--- src/rtl/hvac_zone_scheduler.sv ---
// Heat-pump mode scheduler: majority vote across zones, anti-short-cycle timing, damper control.
// Optional run counter port `changeovers` is built when HVAC_SCHED_STATS_EN is defined.
module hvac_zone_scheduler #(
    parameter int NZONES  = 4,
    parameter int MIN_ON  = 8,
    parameter int MIN_OFF = 4,
    parameter int MAX_RUN = 32,
    parameter int CNT_W   = 8
) (
    input  logic              clk,
    input  logic              reset,
    input  logic [NZONES-1:0] heat_req,
    input  logic [NZONES-1:0] cool_req,
    output logic              heat_on,
    output logic              cool_on,
    output logic [NZONES-1:0] damper,
    output logic [NZONES-1:0] conflict
`ifdef HVAC_SCHED_STATS_EN
    ,
    output logic [15:0]       changeovers
`endif
);

    localparam int CW = $clog2(NZONES + 1);

    localparam logic [CNT_W-1:0] ON_LAST   = CNT_W'(MIN_ON - 1);
    localparam logic [CNT_W-1:0] OFF_LAST  = CNT_W'(MIN_OFF - 1);
    localparam logic [CNT_W-1:0] RUN_LAST  = CNT_W'(MAX_RUN - 1);
    localparam logic [CNT_W-1:0] TMR_SAT   = {CNT_W{1'b1}};

    typedef enum logic [1:0] {
        S_IDLE = 2'd0,
        S_HEAT = 2'd1,
        S_COOL = 2'd2,
        S_OFF  = 2'd3
    } state_t;

    function automatic logic [CW-1:0] popcount(input logic [NZONES-1:0] v);
        logic [CW-1:0] n;
        n = '0;
        for (int i = 0; i < NZONES; i++) begin
            n = n + CW'(v[i]);
        end
        return n;
    endfunction

    state_t            state_q;
    state_t            state_d;
    logic [CNT_W-1:0]  tmr_q;
    logic              last_heat_q;

    logic [NZONES-1:0] vh;
    logic [NZONES-1:0] vc;
    logic [CW-1:0]     hc;
    logic [CW-1:0]     cc;
    logic              exit_ok;
    logic              run_max;
    logic              entering;

    // Zones asserting both requests are dropped from voting and damper selection.
    assign vh = heat_req & ~cool_req;
    assign vc = cool_req & ~heat_req;
    assign hc = popcount(vh);
    assign cc = popcount(vc);

    assign exit_ok  = (tmr_q >= ON_LAST);
    assign run_max  = (tmr_q >= RUN_LAST);
    assign entering = (state_d != state_q);

    // NOTE: every signal assigned in always_comb gets a default first, so no path leaves it unassigned and no latch is inferred.
    always_comb begin
        state_d = state_q;
        case (state_q)
            S_IDLE: begin
                if (hc > cc) begin
                    state_d = S_HEAT;
                end else if (cc > hc) begin
                    state_d = S_COOL;
                end else if (hc != '0) begin
                    // Tie with live demand alternates relative to the previous run.
                    state_d = last_heat_q ? S_COOL : S_HEAT;
                end
            end
            S_HEAT: begin
                if (exit_ok && ((hc == '0) || ((cc != '0) && run_max))) begin
                    state_d = S_OFF;
                end
            end
            S_COOL: begin
                if (exit_ok && ((cc == '0) || ((hc != '0) && run_max))) begin
                    state_d = S_OFF;
                end
            end
            S_OFF: begin
                if (tmr_q == OFF_LAST) begin
                    state_d = S_IDLE;
                end
            end
            default: state_d = S_IDLE;
        endcase
    end

    // NOTE: sequential state uses non-blocking assignments so every register samples pre-edge values.
    always_ff @(posedge clk) begin
        if (reset) begin
            state_q     <= S_IDLE;
            tmr_q       <= '0;
            last_heat_q <= 1'b0;
        end else begin
            state_q <= state_d;
            if (entering) begin
                tmr_q <= '0;
            end else if ((state_q != S_IDLE) && (tmr_q != TMR_SAT)) begin
                tmr_q <= tmr_q + 1'b1;
            end
            if (entering && (state_d == S_HEAT)) begin
                last_heat_q <= 1'b1;
            end else if (entering && (state_d == S_COOL)) begin
                last_heat_q <= 1'b0;
            end
        end
    end

    // Outputs are registered from the current state, one cycle behind it.
    always_ff @(posedge clk) begin
        if (reset) begin
            heat_on  <= 1'b0;
            cool_on  <= 1'b0;
            damper   <= '0;
            conflict <= '0;
        end else begin
            heat_on  <= (state_q == S_HEAT);
            cool_on  <= (state_q == S_COOL);
            conflict <= heat_req & cool_req;
            case (state_q)
                S_HEAT:  damper <= vh;
                S_COOL:  damper <= vc;
                default: damper <= '0;
            endcase
        end
    end

`ifdef HVAC_SCHED_STATS_EN
    always_ff @(posedge clk) begin
        if (reset) begin
            changeovers <= '0;
        end else if (entering && ((state_d == S_HEAT) || (state_d == S_COOL))
                     && (changeovers != 16'hFFFF)) begin
            changeovers <= changeovers + 16'd1;
        end
    end
`endif

endmodule
--- config.mk ---
export PLATFORM = asap7
export DESIGN_NAME = hvac_zone_scheduler
export DESIGN_NICKNAME = d
export VERILOG_FILES = /design/src/rtl/hvac_zone_scheduler.sv
export SDC_FILE = /design/constraint.sdc
export NUM_CORES = 1
export LEC_CHECK = 0
export BUFFER_PORTS_ARGS = -buffer_cell BUFx2_ASAP7_75t_R
export CORE_MARGIN = 2
export CORE_UTILIZATION = 45
export CORNER = TC
export DETAILED_ROUTE_END_ITERATION = 10
export GPL_TIMING_DRIVEN = 0
export PLACE_DENSITY = 0.76
export SLEW_MARGIN = 0
export SYNTH_ARGS = -nofsm -noshare
export SYNTH_HDL_FRONTEND = slang
export SYNTH_SLANG_ARGS = --single-unit
--- constraint.sdc ---
# times in ps, capacitances in fF
create_clock -name clk -period 410 [get_ports clk]
set_input_delay 20.5 -clock clk [delete_from_list [all_inputs] [get_ports clk]]
set_output_delay 20.5 -clock clk [all_outputs]
set_load 1 [all_outputs]
# Yosys cells after proc, flatten, opt, wreduce, memory -nomap -nowiden
# Index checks and enable logic that the tools add are counted.
dict set report totals {
  output_inout_bits 10
  input_bits 10
  elab_cells 59
  register_bits 21
}
dict set report op_classes {
  n_lt_le_gt_ge 4
  reduce_logical 17
  addsub 7
  n_bitwise 5
  eq_ne 8
  n_mux 11
}
# op n
set op_table {}
lappend op_table {{$mux 2} 7}
lappend op_table {{$and 4x4->4} 3}
lappend op_table {{$add 8x1->8 const B} 1}
lappend op_table {{$eq 8x2->1 const B} 1}
lappend op_table {{$ge 8x3->1 const B} 1}
lappend op_table {{$ge 8x5->1 const B} 1}
lappend op_table {{$ne 8x8->1 const B} 1}
lappend op_table {{$not 4->4} 2}
lappend op_table {{$pmux 2 s4} 1}
lappend op_table {{$pmux 4 s2} 1}
lappend op_table {{$logic_and 1x1->1} 7}
lappend op_table {{$add 2x1->3} 2}
lappend op_table {{$add 3x1->3} 2}
lappend op_table {{$eq 2x2->1 const B} 3}
lappend op_table {{$gt 3x3->1} 2}
lappend op_table {{$logic_not 3->1} 2}
lappend op_table {{$reduce_bool 3->1} 2}
lappend op_table {{$add 1x1->2} 2}
lappend op_table {{$eq 2x1->1 const B} 2}
lappend op_table {{$reduce_bool 2->1} 2}
lappend op_table {{$logic_not 2->1} 1}
lappend op_table {{$logic_or 1x1->1} 2}
lappend op_table {{$mux 1} 2}
lappend op_table {{$ne 2x2->1} 1}
lappend op_table {{$reduce_or 2->1} 1}

# Logic depth before layout (Yosys ltp)
# Gate-level depths: netlist (run 1).
dict set report depth {
  ltp_word 15
  depth_mapped 12
  mapped_depth_nobuf 10
}

# Worst setup path before layout (run 1)
# Ideal clock, no wire load.
dict set report synth_timing {
  kind {input port to flip-flop}
  start {in heat_req[1]}
  end {reg tmr_q[0]}
  setup_time_ps 20.9
  setup_slack_ps -15.3
  path_stages 11
  required_time_ps 389.1
  arrival_ps 404.4
  path_buffers 1
  path_cell_list {INVx1 OR2x2 BUFx2 FAx1 INVx1 OR4x2 OA211x2 OA21x2 NAND3x1 AO31x2 AND5x1}
}
dict set report synth_between {
  elab_chain_len 13
  elab_cells_between_ends 29
  cone_classes {add/sub: 6; order compare: 2; eq/ne: 1; mux: 6; bitwise: 3; reduce/logical: 11}
}
# element line_no
set synth_rtl {}
lappend synth_rtl {{from (decl)} 12} ;# input logic [NZONES-1:0] heat_req,
lappend synth_rtl {{branches (longest 10 deep; another with $add 2x1->3)} -}
lappend synth_rtl {{$pmux 2 s4 *} 73} ;# case (state_q)
lappend synth_rtl {{$ne 2x2->1 *} 68} ;# assign entering = (state_d != state_q);
lappend synth_rtl {{$reduce_or 2->1 (no source line) *} -}
lappend synth_rtl {{to (signal assigned)} 114} ;# tmr_q <= tmr_q + 1'b1;
lappend synth_rtl {{to (decl)} 49} ;# logic [CNT_W-1:0] tmr_q;
# Mark *: on every way between the ends.
# A chain may end at the register's enable or synchronous reset.

# Worst setup path after layout (run 1)
dict set report layout_timing {
  start {in cool_req[1]}
  end {reg tmr_q[1]}
}
dict set report layout_between {
  elab_chain_len 13
  elab_cells_between_ends 29
  cone_classes {add/sub: 6; order compare: 2; eq/ne: 1; mux: 6; bitwise: 3; reduce/logical: 11}
}
# element line_no
set layout_rtl {}
lappend layout_rtl {{from (decl)} 13} ;# input logic [NZONES-1:0] cool_req,
lappend layout_rtl {{branches (longest 10 deep; another with $add 2x1->3)} -}
lappend layout_rtl {{$pmux 2 s4 *} 73}
lappend layout_rtl {{$ne 2x2->1 *} 68}
lappend layout_rtl {{$reduce_or 2->1 (no source line) *} -}
# Marked as above.

==> impl_metrics.ini, run 1 <==
[outcome]
outcome = complete, no violations

[sta]
hold_viol = 0
worstMarginPinSlew_ps = 95.9
finClkSkew_ps = 5.52
rsz0062_at_grt = no
setup_ws_ps = 17.7
max_slew_margin_pct = 70.0
final.min_clock_period_ps = 392
timing.hold.ws_ps = 5.26
drv_slew = 0
max_freq_mhz = 2550
finalSetupViolations = 0
fin_crit_sh_pct = 95.7

[final_layout]
regArea_um2 = 6.12
drive_above_1_share_pct = 43.7
design_area_um2 = 25.0
antenna_cells = 0
fin_cells = 254
layout.nets = 219
areaGrowthSynthToFinish_pct = 21.4
fill_cells = 227
multi_input_area_um2 = 12.2

[clock_tree]
path_clk_slew_ps = 34
clock_sinks = 21
cts-resized-gates = 0
htree_levels = 1
clk_latency_ps = 49
root_buffer = BUFx2
clockBufferDepth = 2
cts_tree = built
numCtsBuffers = 3

[synth]
synth_cell_type_count = 34
yosys_warnings = 1
synth_area_um2 = 20.6
avgSynthCellArea_um2 = 0.120
synthesis.instances = 171
async_flop_share_pct = 0
syn_nets = 183
yosys-top-cells-area = DFFHQNx1 30%, INVx1 5.5%, NOR2x1 5.5%
synth_top_cell_area_share_pct = 29.7
ys_seq_area_share_pct = 29.7
synth.largest_area_cell = DFFHQNx1
synth-seq-cells = 21
synthFlopType = DFFHQNx1

[global_route]
grt_max_degree = 12
gr-usage-all-layers_pct = 4.22
top_usage_layer = M3
grt_pass1_wl_um = 642
gr-usage-m2_pct = 8.64
m3_usage_pct = 8.88
grt_pass1_vias = 1478
overflow = 0
use_m4_pct = 0.819

[placed_design]
io_buffers = 17
placed_area_um2 = 23.6
dp_hpwl_um = 302
pre_cts_slack_ps = -73.6
dp.cells = 236
gp_congestion = 0.496

[power_and_ir_drop]
p_seq_share_pct = 38.1
share_comb_of_total_power_pct = 47.5
clkPwrFrac_pct = 14.5
switching_share_pct = 36.1
p_switching_uw = 71.2
p_leak_nw = 22.3
p_int_uw = 126
power_density_mw_per_mm2 = 7900
ir_worst_vdd_v = 0.00185

[drt]
wl_um = 380
drtIter0Drc = 3
drtAntennaViolNets = 0
via_per_inst = 6.08
num_vias = 1545
wl_per_cell_um = 1.50
drc = 0
first_pass_iters = 3

[worst_setup_path]
worstSetupEndpointType = flip-flop
crit_top_cell = BUFx2
path_cells = BUFx2 > BUFx2 > OR2x2 > BUFx6f > FAx1 > BUFx3 > OR4x1 > OA211x2 > OA21x2 > NAND3x1 > AO31x2 > AND5x1
crit_family = simple AND/OR/NAND/NOR gates
path_class = in -> reg
critPathRequiredTime_ps = 443
critPathSlowestCell = FAx1
crit_buf_inv = 4
path_depth = 12
worstRegToRegCells = 7
critPathArrivalTime_ps = 425
max_stage_delay_ps = 82
critPathLaunchType = input pin
critPathMaxFanout = 8

[die]
rows = 24
die_area_um2 = 116
start_util_pct = 47.5
die_h_um = 10.8
io_pins = 20
die_width_um = 10.8
core_um2 = 43.4

[worst_hold_path]
min_path_type = in -> reg
whs_path_depth = 3

[flow_run]
maxCapViolCount = 0
cell type report:
class                           count  share of cell area [%]
Multi-Input combinational cell    113                    48.8
Sequential cell                    21                    24.5
Timing Repair Buffer               31                    9.21
Inverter                           28                    6.06
Tap cell                           48                    5.60
Buffer                              9                    4.66
Clock buffer                        4                    1.17
layout by cell type (no fill, tap or decap), types with 2 or more instances in the layout:
cell type,instances
AND2x2,7
AND3x1,12
AND3x2,2
AND4x2,5
AND5x1,7
AO21x1,6
AOI21x1,3
BUFx2,34
BUFx3,3
BUFx6f,7
DFFHQNx1,21
FAx1,2
INVx1,23
INVx5,2
NAND2x1,11
NOR2x1,13
NOR3x1,2
OA211x2,2
OA21x2,9
OR2x2,5
OR3x1,6
OR4x1,2
OR5x1,2
XNOR2x2,6
XOR2x2,2
cell usage after synthesis, types with 3 or more instances:
master,count
OA21x2,9
AOI21x1,3
AO21x1,6
OR3x1,6
DFFHQNx1,21
AND2x2,7
AND4x2,5
INVx1,26
NOR2x1,13
BUFx2,5
BUFx6f,4
NAND2x1,11
AND3x1,12
XNOR2x2,6
OR2x2,5
AND5x1,7
state kept, by name, summed over array words and instances, names as in the netlist:
name and flops:
heat_on 1, cool_on 1, conflict 4, damper 4
state_q 2, last_heat_q 1, tmr_q 8
worst register-to-register path, stage by stage, from the launching register on:
cell      delay, ps
DFFHQNx1         74
AND3x2           41
AND3x1           30
INVx1             9
OR5x1            59
AOI22x1          25
AO31x2           36
AND5x1           43
logic make-up after synthesis:
kind of cell / Yosys count / share of synthesized area [%]
flops: 21 / 29.7
fa+ha+maj: 2 / 1.98
buf+inv: 37 / 11.0
simple gates: 78 / 37.2
compound gates: 25 / 13.8
xor+xnor: 8 / 6.23
power groups by stage:
stage | logic (mW) | clock network [mW] | registers (mW)
after floorplan | 0.0776 | 0 | 0.0777
after global placement | 0.0882 | 0 | 0.0781
after detailed placement | 0.0897 | 0 | 0.0782
after CTS | 0.0934 | 0.0283 | 0.0752
after global routing | 0.0978 | 0.0308 | 0.0755
final | 0.0937 | 0.0286 | 0.0752
path summary, 6_finish.rpt:
kind / startpoint / end / slack (ps)
worst max-delay path: cool_req[1] / tmr_q[1] / 18
worst max register to register: tmr_q[5] / tmr_q[1] / 78
worst min-delay path: heat_req[3] / conflict[3] / 5
worst min register to register: tmr_q[7] / tmr_q[7] / 73
routing by layer:
metal / wire, um / vias up
M7: 0 / -
M6: 0 / 0
M5: 19 / 0
M4: 31 / 13
M3: 191 / 82
M2: 138 / 808
M1: - / 642
through the flow:
step	setup TNS, ps	power, mW	util (%)
after global placement	-616	0.166	54.5
after floorplan	-25.8	0.155	-
after detailed placement	-708	0.168	54.5
after CTS	0	0.197	57.6
final	0	0.198	57.6
after global routing	0	0.204	57.6
repair_timing:
action                                  4_1_cts  5_1_grt
hold buffers                                 11        0
endpoints found under the hold margin         7        0
setup buffers                                 3        0
endpoints found under the setup margin        8        0
Power figures use the tool's default switching activity.
==> run 2, diff against run 1 <==
--- a/config.mk
+++ b/config.mk
@@ -11,7 +11,7 @@
 export CORNER = TC
 export DETAILED_ROUTE_END_ITERATION = 10
 export GPL_TIMING_DRIVEN = 0
-export PLACE_DENSITY = 0.76
+export PLACE_DENSITY = 0.73
 export SLEW_MARGIN = 0
 export SYNTH_ARGS = -nofsm -noshare
 export SYNTH_HDL_FRONTEND = slang
==> constraint.sdc (replaced) <==
# times in ps, capacitances in fF
create_clock -name clk -period 450 [get_ports clk]
set_input_delay 22.5 -clock clk [delete_from_list [all_inputs] [get_ports clk]]
set_output_delay 22.5 -clock clk [all_outputs]
set_load 1 [all_outputs]
==> run 2 against run 1 <==
Against the previous run:
- sequential share of layout area rose by 0.39 points
- clock power fell by 9.4%
- global-route usage is essentially flat
- combinational power is 9.5% lower
- critical path depth grew 2
- setup slack improved by 24 ps
- routed wire length down 1.8%
- first-iteration DRC count grew to 8.7 times the previous value
- cell count stayed put
- clock-buffer cell count stayed put
- largest power group unchanged
- critical endpoint is now tmr_q[6]
- cell area is 1.6% lower
==> impl_metrics.ini, run 2 (synthesis gave the netlist of run 1 again) <==
[power_and_ir_drop]
share_comb_of_total_power_pct = 47.3
ir_worst_vdd_v = 0.00130
p_leak_nw = 21.5
switching_share_pct = 35.9
clkPwrFrac_pct = 14.4
total_power_uw = 179
p_seq_share_pct = 38.2
p_switching_uw = 64.4
p_int_uw = 115
power_density_mw_per_mm2 = 7280

[sta]
final.min_clock_period_ps = 408
max_slew_margin_pct = 70.1
worstMarginPinSlew_ps = 95.8
finalSetupViolations = 0
fin_tns_setup_ps = 0
max_freq_mhz = 2450
drv_slew = 0
timing.hold.ws_ps = 4.54
rsz0062_at_grt = no
hold_viol = 0
fin_crit_sh_pct = 90.6
setup_ws_ps = 42.2
finClkSkew_ps = 4.29

[drt]
first_pass_iters = 3
m4WireLength_um = 29
drtIter0Drc = 26
wl_per_cell_um = 1.47
drtAntennaViolNets = 0
num_vias = 1481
top_layer_used = M5
wl_m3_um = 184
via_per_inst = 5.83
wl_m2_um = 142
wl_um = 373
drc = 0

[final_layout]
fin_cells = 254
layout.nets = 219
largest_reg_flops = 8
post-route-util_pct = 56.7
design_area_um2 = 24.6
reg_top3 = tmr_q x8, conflict x4, damper x4
antenna_cells = 0
mostFrequentLayoutCell = BUFx2
areaGrowthSynthToFinish_pct = 19.5
final_cell_mix = 36 x BUFx2, 26 x INVx1, 21 x DFFHQNx1
top_register = tmr_q
drive_above_1_share_pct = 42.2

[die]
die_area_um2 = 116
start_util_pct = 47.5
core_um2 = 43.4
io_pins = 20
die_h_um = 10.8
rows = 24
die_width_um = 10.8

[worst_setup_path]
reg2reg_from = tmr_q[5]
path_class = in -> reg
crit_top_cell = BUFx2
max_stage_delay_ps = 64
critPathMaxFanout = 8
cp-startpoint = heat_req[0]
critPathRequiredTime_ps = 485
critPathSlowestCell = FAx1
critPathLaunchType = input pin
worstSetupEndpointType = flip-flop
path_cells = BUFx2 > BUFx2 > INVx1 > OR2x2 > BUFx2 > FAx1 > BUFx3 > INVx1 > OR4x2 > OA211x2 > OA21x2 > NAND3x1 > AO31x2 > AND5x1
critPathArrivalTime_ps = 442

[clock_tree]
root_buffer = BUFx2
clock_sinks = 21
numCtsBuffers = 3
cts_tree = built
path_clk_slew_ps = 34
clockBufferDepth = 2
cts-resized-gates = 0
htree_levels = 1
clk_latency_ps = 48

[global_route]
grt_pass1_wl_um = 637
grt_pass1_vias = 1469
grt_max_degree = 12
gr-usage-all-layers_pct = 4.24
overflow = 0

[worst_hold_path]
hp-start = cool_req[3]
min_path_type = in -> reg

[flow_run]
maxCapViolCount = 0

[placed_design]
io_buffers = 17
gp_congestion = 0.485
placed_area_um2 = 23.2
dp.cells = 236
pre_cts_slack_ps = -35.3
dp_hpwl_um = 295

[outcome]
outcome = complete, no violations
==> run 2: changes by cell type in the layout (fill, tap and decap cells not counted) <==
cell    delta
INVx1      +3
INVx5      -1
BUFx2      +2
INVx8      -1
BUFx6f     -3
BUFx3      +1
INVx3      -1
==> run 2: power groups by stage <==
| stage | Sequential, mW | Combinational, mW | Clock (mW) |
|---|---|---|---|
| after global placement | 0.0711 | 0.0795 | 0 |
| after floorplan | 0.0708 | 0.0699 | 0 |
| after detailed placement | 0.0711 | 0.0810 | 0 |
| final | 0.0685 | 0.0848 | 0.0259 |
| after global routing | 0.0688 | 0.0889 | 0.0280 |
| after CTS | 0.0686 | 0.0822 | 0.0260 |
==> run 2: layout make-up <==
cell class                      instances  area (um^2)
Fill cell                             226         18.8
Multi-Input combinational cell        113         12.2
Sequential cell                        21         6.12
Timing Repair Buffer                   31         2.32
Tap cell                               48         1.40
Inverter                               28         1.33
Buffer                                  9        0.948
Clock buffer                            4        0.292
==> run 2: worst max-delay path: cells and delay by family <==
family,cells,cell delay [ps]
compound gates,3,99
fa+ha+maj,1,64
buf+inv,6,116
simple gates,4,136
==> run 2: timing repair <==
item | in CTS | in global routing
setup endpoints to repair | 0 | 8
hold buffers | 9 | 1
setup buffers | 0 | 4
endpoints found under the hold margin | 6 | 1
==> run 2: routing by layer <==
layer | GRT usage, % | up-vias
M1 | - | 642
M5 | 1.76 | 0
M4 | 1.46 | 15
M7 | 0 | -
M2 | 8.90 | 760
M3 | 8.47 | 64
M6 | 0 | 0
==> run 2: path summary, 6_finish.rpt <==
check,endpoint,slack (ps),cells past startpoint
setup reg to reg,tmr_q[6],126,7
hold / removal,conflict[3],5,3
setup / recovery,tmr_q[6],42,14
hold reg to reg,tmr_q[7],71,2
==> run 3, diff against run 2 <==
--- a/config.mk
+++ b/config.mk
@@ -11,7 +11,7 @@
 export CORNER = TC
 export DETAILED_ROUTE_END_ITERATION = 10
 export GPL_TIMING_DRIVEN = 0
-export PLACE_DENSITY = 0.73
+export PLACE_DENSITY = 0.67
 export SLEW_MARGIN = 0
 export SYNTH_ARGS = -nofsm -noshare
 export SYNTH_HDL_FRONTEND = slang
==> run 3 against run 2 <==
Against the previous run:
- first-iteration DRC count up 110%
- cell area up 0.36%
- setup slack worse by 1.2 ps
- core utilization up 0.20 points
- fmax down 0.30%
- cell count up 0.39%
- clock-buffer cell count unchanged
- critical path type unchanged
- critical endpoint is now tmr_q[5]
- highest routed layer unchanged
==> impl_metrics.ini, run 3 (synthesis gave the netlist of run 1 again) <==
[placed_design]
io_buffers = 17
dp_hpwl_um = 291
dp.cells = 236
gp_congestion = 0.486
placed_area_um2 = 23.2

[clock_tree]
root_buffer = BUFx2
cts_tree = built
path_clk_slew_ps = 37
cts-resized-gates = 0
numCtsBuffers = 3
htree_levels = 1
clock_sinks = 21
clockBufferDepth = 2
clk_latency_ps = 48

[sta]
hold_viol = 0
finClkSkew_ps = 3.92
fin_crit_sh_pct = 90.9
finalSetupViolations = 0
fin_tns_setup_ps = 0
worstMarginPinSlew_ps = 98.0
final.min_clock_period_ps = 409
max_freq_mhz = 2440
max_slew_margin_pct = 69.4
drv_slew = 0
rsz0062_at_grt = no
timing.hold.ws_ps = 3.03

[die]
io_pins = 20
die_h_um = 10.8
start_util_pct = 47.5
core_um2 = 43.4
die_area_um2 = 116
rows = 24
die_width_um = 10.8

[global_route]
m3_usage_pct = 7.79
top_usage_layer = M2
gr-usage-all-layers_pct = 3.99
gr-usage-m2_pct = 8.93
use_m4_pct = 1.28
grt_pass1_wl_um = 601
grt_max_degree = 12
grt_pass1_vias = 1354
overflow = 0

[power_and_ir_drop]
p_int_uw = 115
clkPwrFrac_pct = 14.7
switching_share_pct = 36.0
p_switching_uw = 64.9
power_density_mw_per_mm2 = 7300
ir_worst_vdd_v = 0.00151
share_comb_of_total_power_pct = 47.3
p_leak_nw = 21.6
p_seq_share_pct = 38.1

[worst_setup_path]
reg2reg_from = tmr_q[5]
critPathRequiredTime_ps = 485
cp-startpoint = heat_req[1]
worstSetupEndpointType = flip-flop
critPathArrivalTime_ps = 444
critPathMaxFanout = 8
critPathLaunchType = input pin
path_class = in -> reg

[drt]
drc = 0
num_vias = 1557
wl_per_cell_um = 1.50
drtAntennaViolNets = 0
wl_m2_um = 157
drtIter0Drc = 55
wl_um = 382
m4WireLength_um = 28
first_pass_iters = 4
wl_m3_um = 184
via_per_inst = 6.11

[final_layout]
layout.nets = 220
drive_above_1_share_pct = 42.5
antenna_cells = 0
fill_cells = 231
post-route-util_pct = 56.9
top_register = tmr_q
mostFrequentLayoutCell = BUFx2
design_area_um2 = 24.7
areaGrowthSynthToFinish_pct = 19.9
reg_top3 = tmr_q x8, conflict x4, damper x4
largest_reg_flops = 8
fin_cells = 255
final_cell_mix = 36 x BUFx2, 26 x INVx1, 21 x DFFHQNx1

[worst_hold_path]
hp-start = heat_req[2]
min_path_type = in -> reg

[outcome]
outcome = complete, no violations

[flow_run]
maxCapViolCount = 0
run 3: path summary, 6_finish.rpt:
check / cells past startpoint / slack, ps / endpoint
hold reg to reg: 2 / 71 / tmr_q[7]
setup reg to reg: 7 / 126 / tmr_q[5]
hold / removal: 3 / 3 / conflict[2]
setup / recovery: 14 / 41 / tmr_q[5]
run 3: area by class of cell:
class / instances / area, um^2 / share of cell area (%)
buffer: 9 / 0.948 / 3.84
clock buffer: 4 / 0.292 / 1.18
inverter: 28 / 1.33 / 5.37
multi-input combinational: 113 / 12.2 / 49.4
sequential: 21 / 6.12 / 24.8
tap: 48 / 1.40 / 5.67
timing repair buffer: 32 / 2.41 / 9.74
run 3: layer usage:
layer  up-vias  share of wire [%]
M4          12                7.3
M5           0                3.1
M1         644                  -
M7           -                  0
M6           0                  0
M2         827                 41
M3          74                 48
run 3: repair_timing:
action	4_1_cts	5_1_grt
endpoints found under the setup margin	0	8
setup buffers	0	5
hold buffers	9	1
endpoints found under the hold margin	7	2
run 3: power by group through the flow:
stage | Sequential (mW) | Clock [mW] | Combinational, mW
6_report | 0.0686 | 0.0264 | 0.0852
2_1_floorplan | 0.0708 | 0 | 0.0699
5_1_grt | 0.0688 | 0.0282 | 0.0886
4_1_cts | 0.0686 | 0.0267 | 0.0822
3_3_place_gp | 0.0711 | 0 | 0.0797
3_5_place_dp | 0.0712 | 0 | 0.0808
run 3: worst max-delay path, stage by stage:
cell	delay, ps
BUFx2	15
BUFx2	19
INVx1	15
OR2x2	22
BUFx2	22
FAx1	69
BUFx3	28
INVx1	16
OR4x2	45
OA211x2	36
OA21x2	25
NAND3x1	25
AO31x2	38
AND5x1	44
run 3: metrics by stage:
stage               setup slack, ps  total power [mW]
floorplan                      22.7             0.141
global placement              -25.7             0.151
detailed placement            -29.0             0.152
CTS                            9.22             0.178
global route                   32.7             0.186
finish                         41.0             0.180
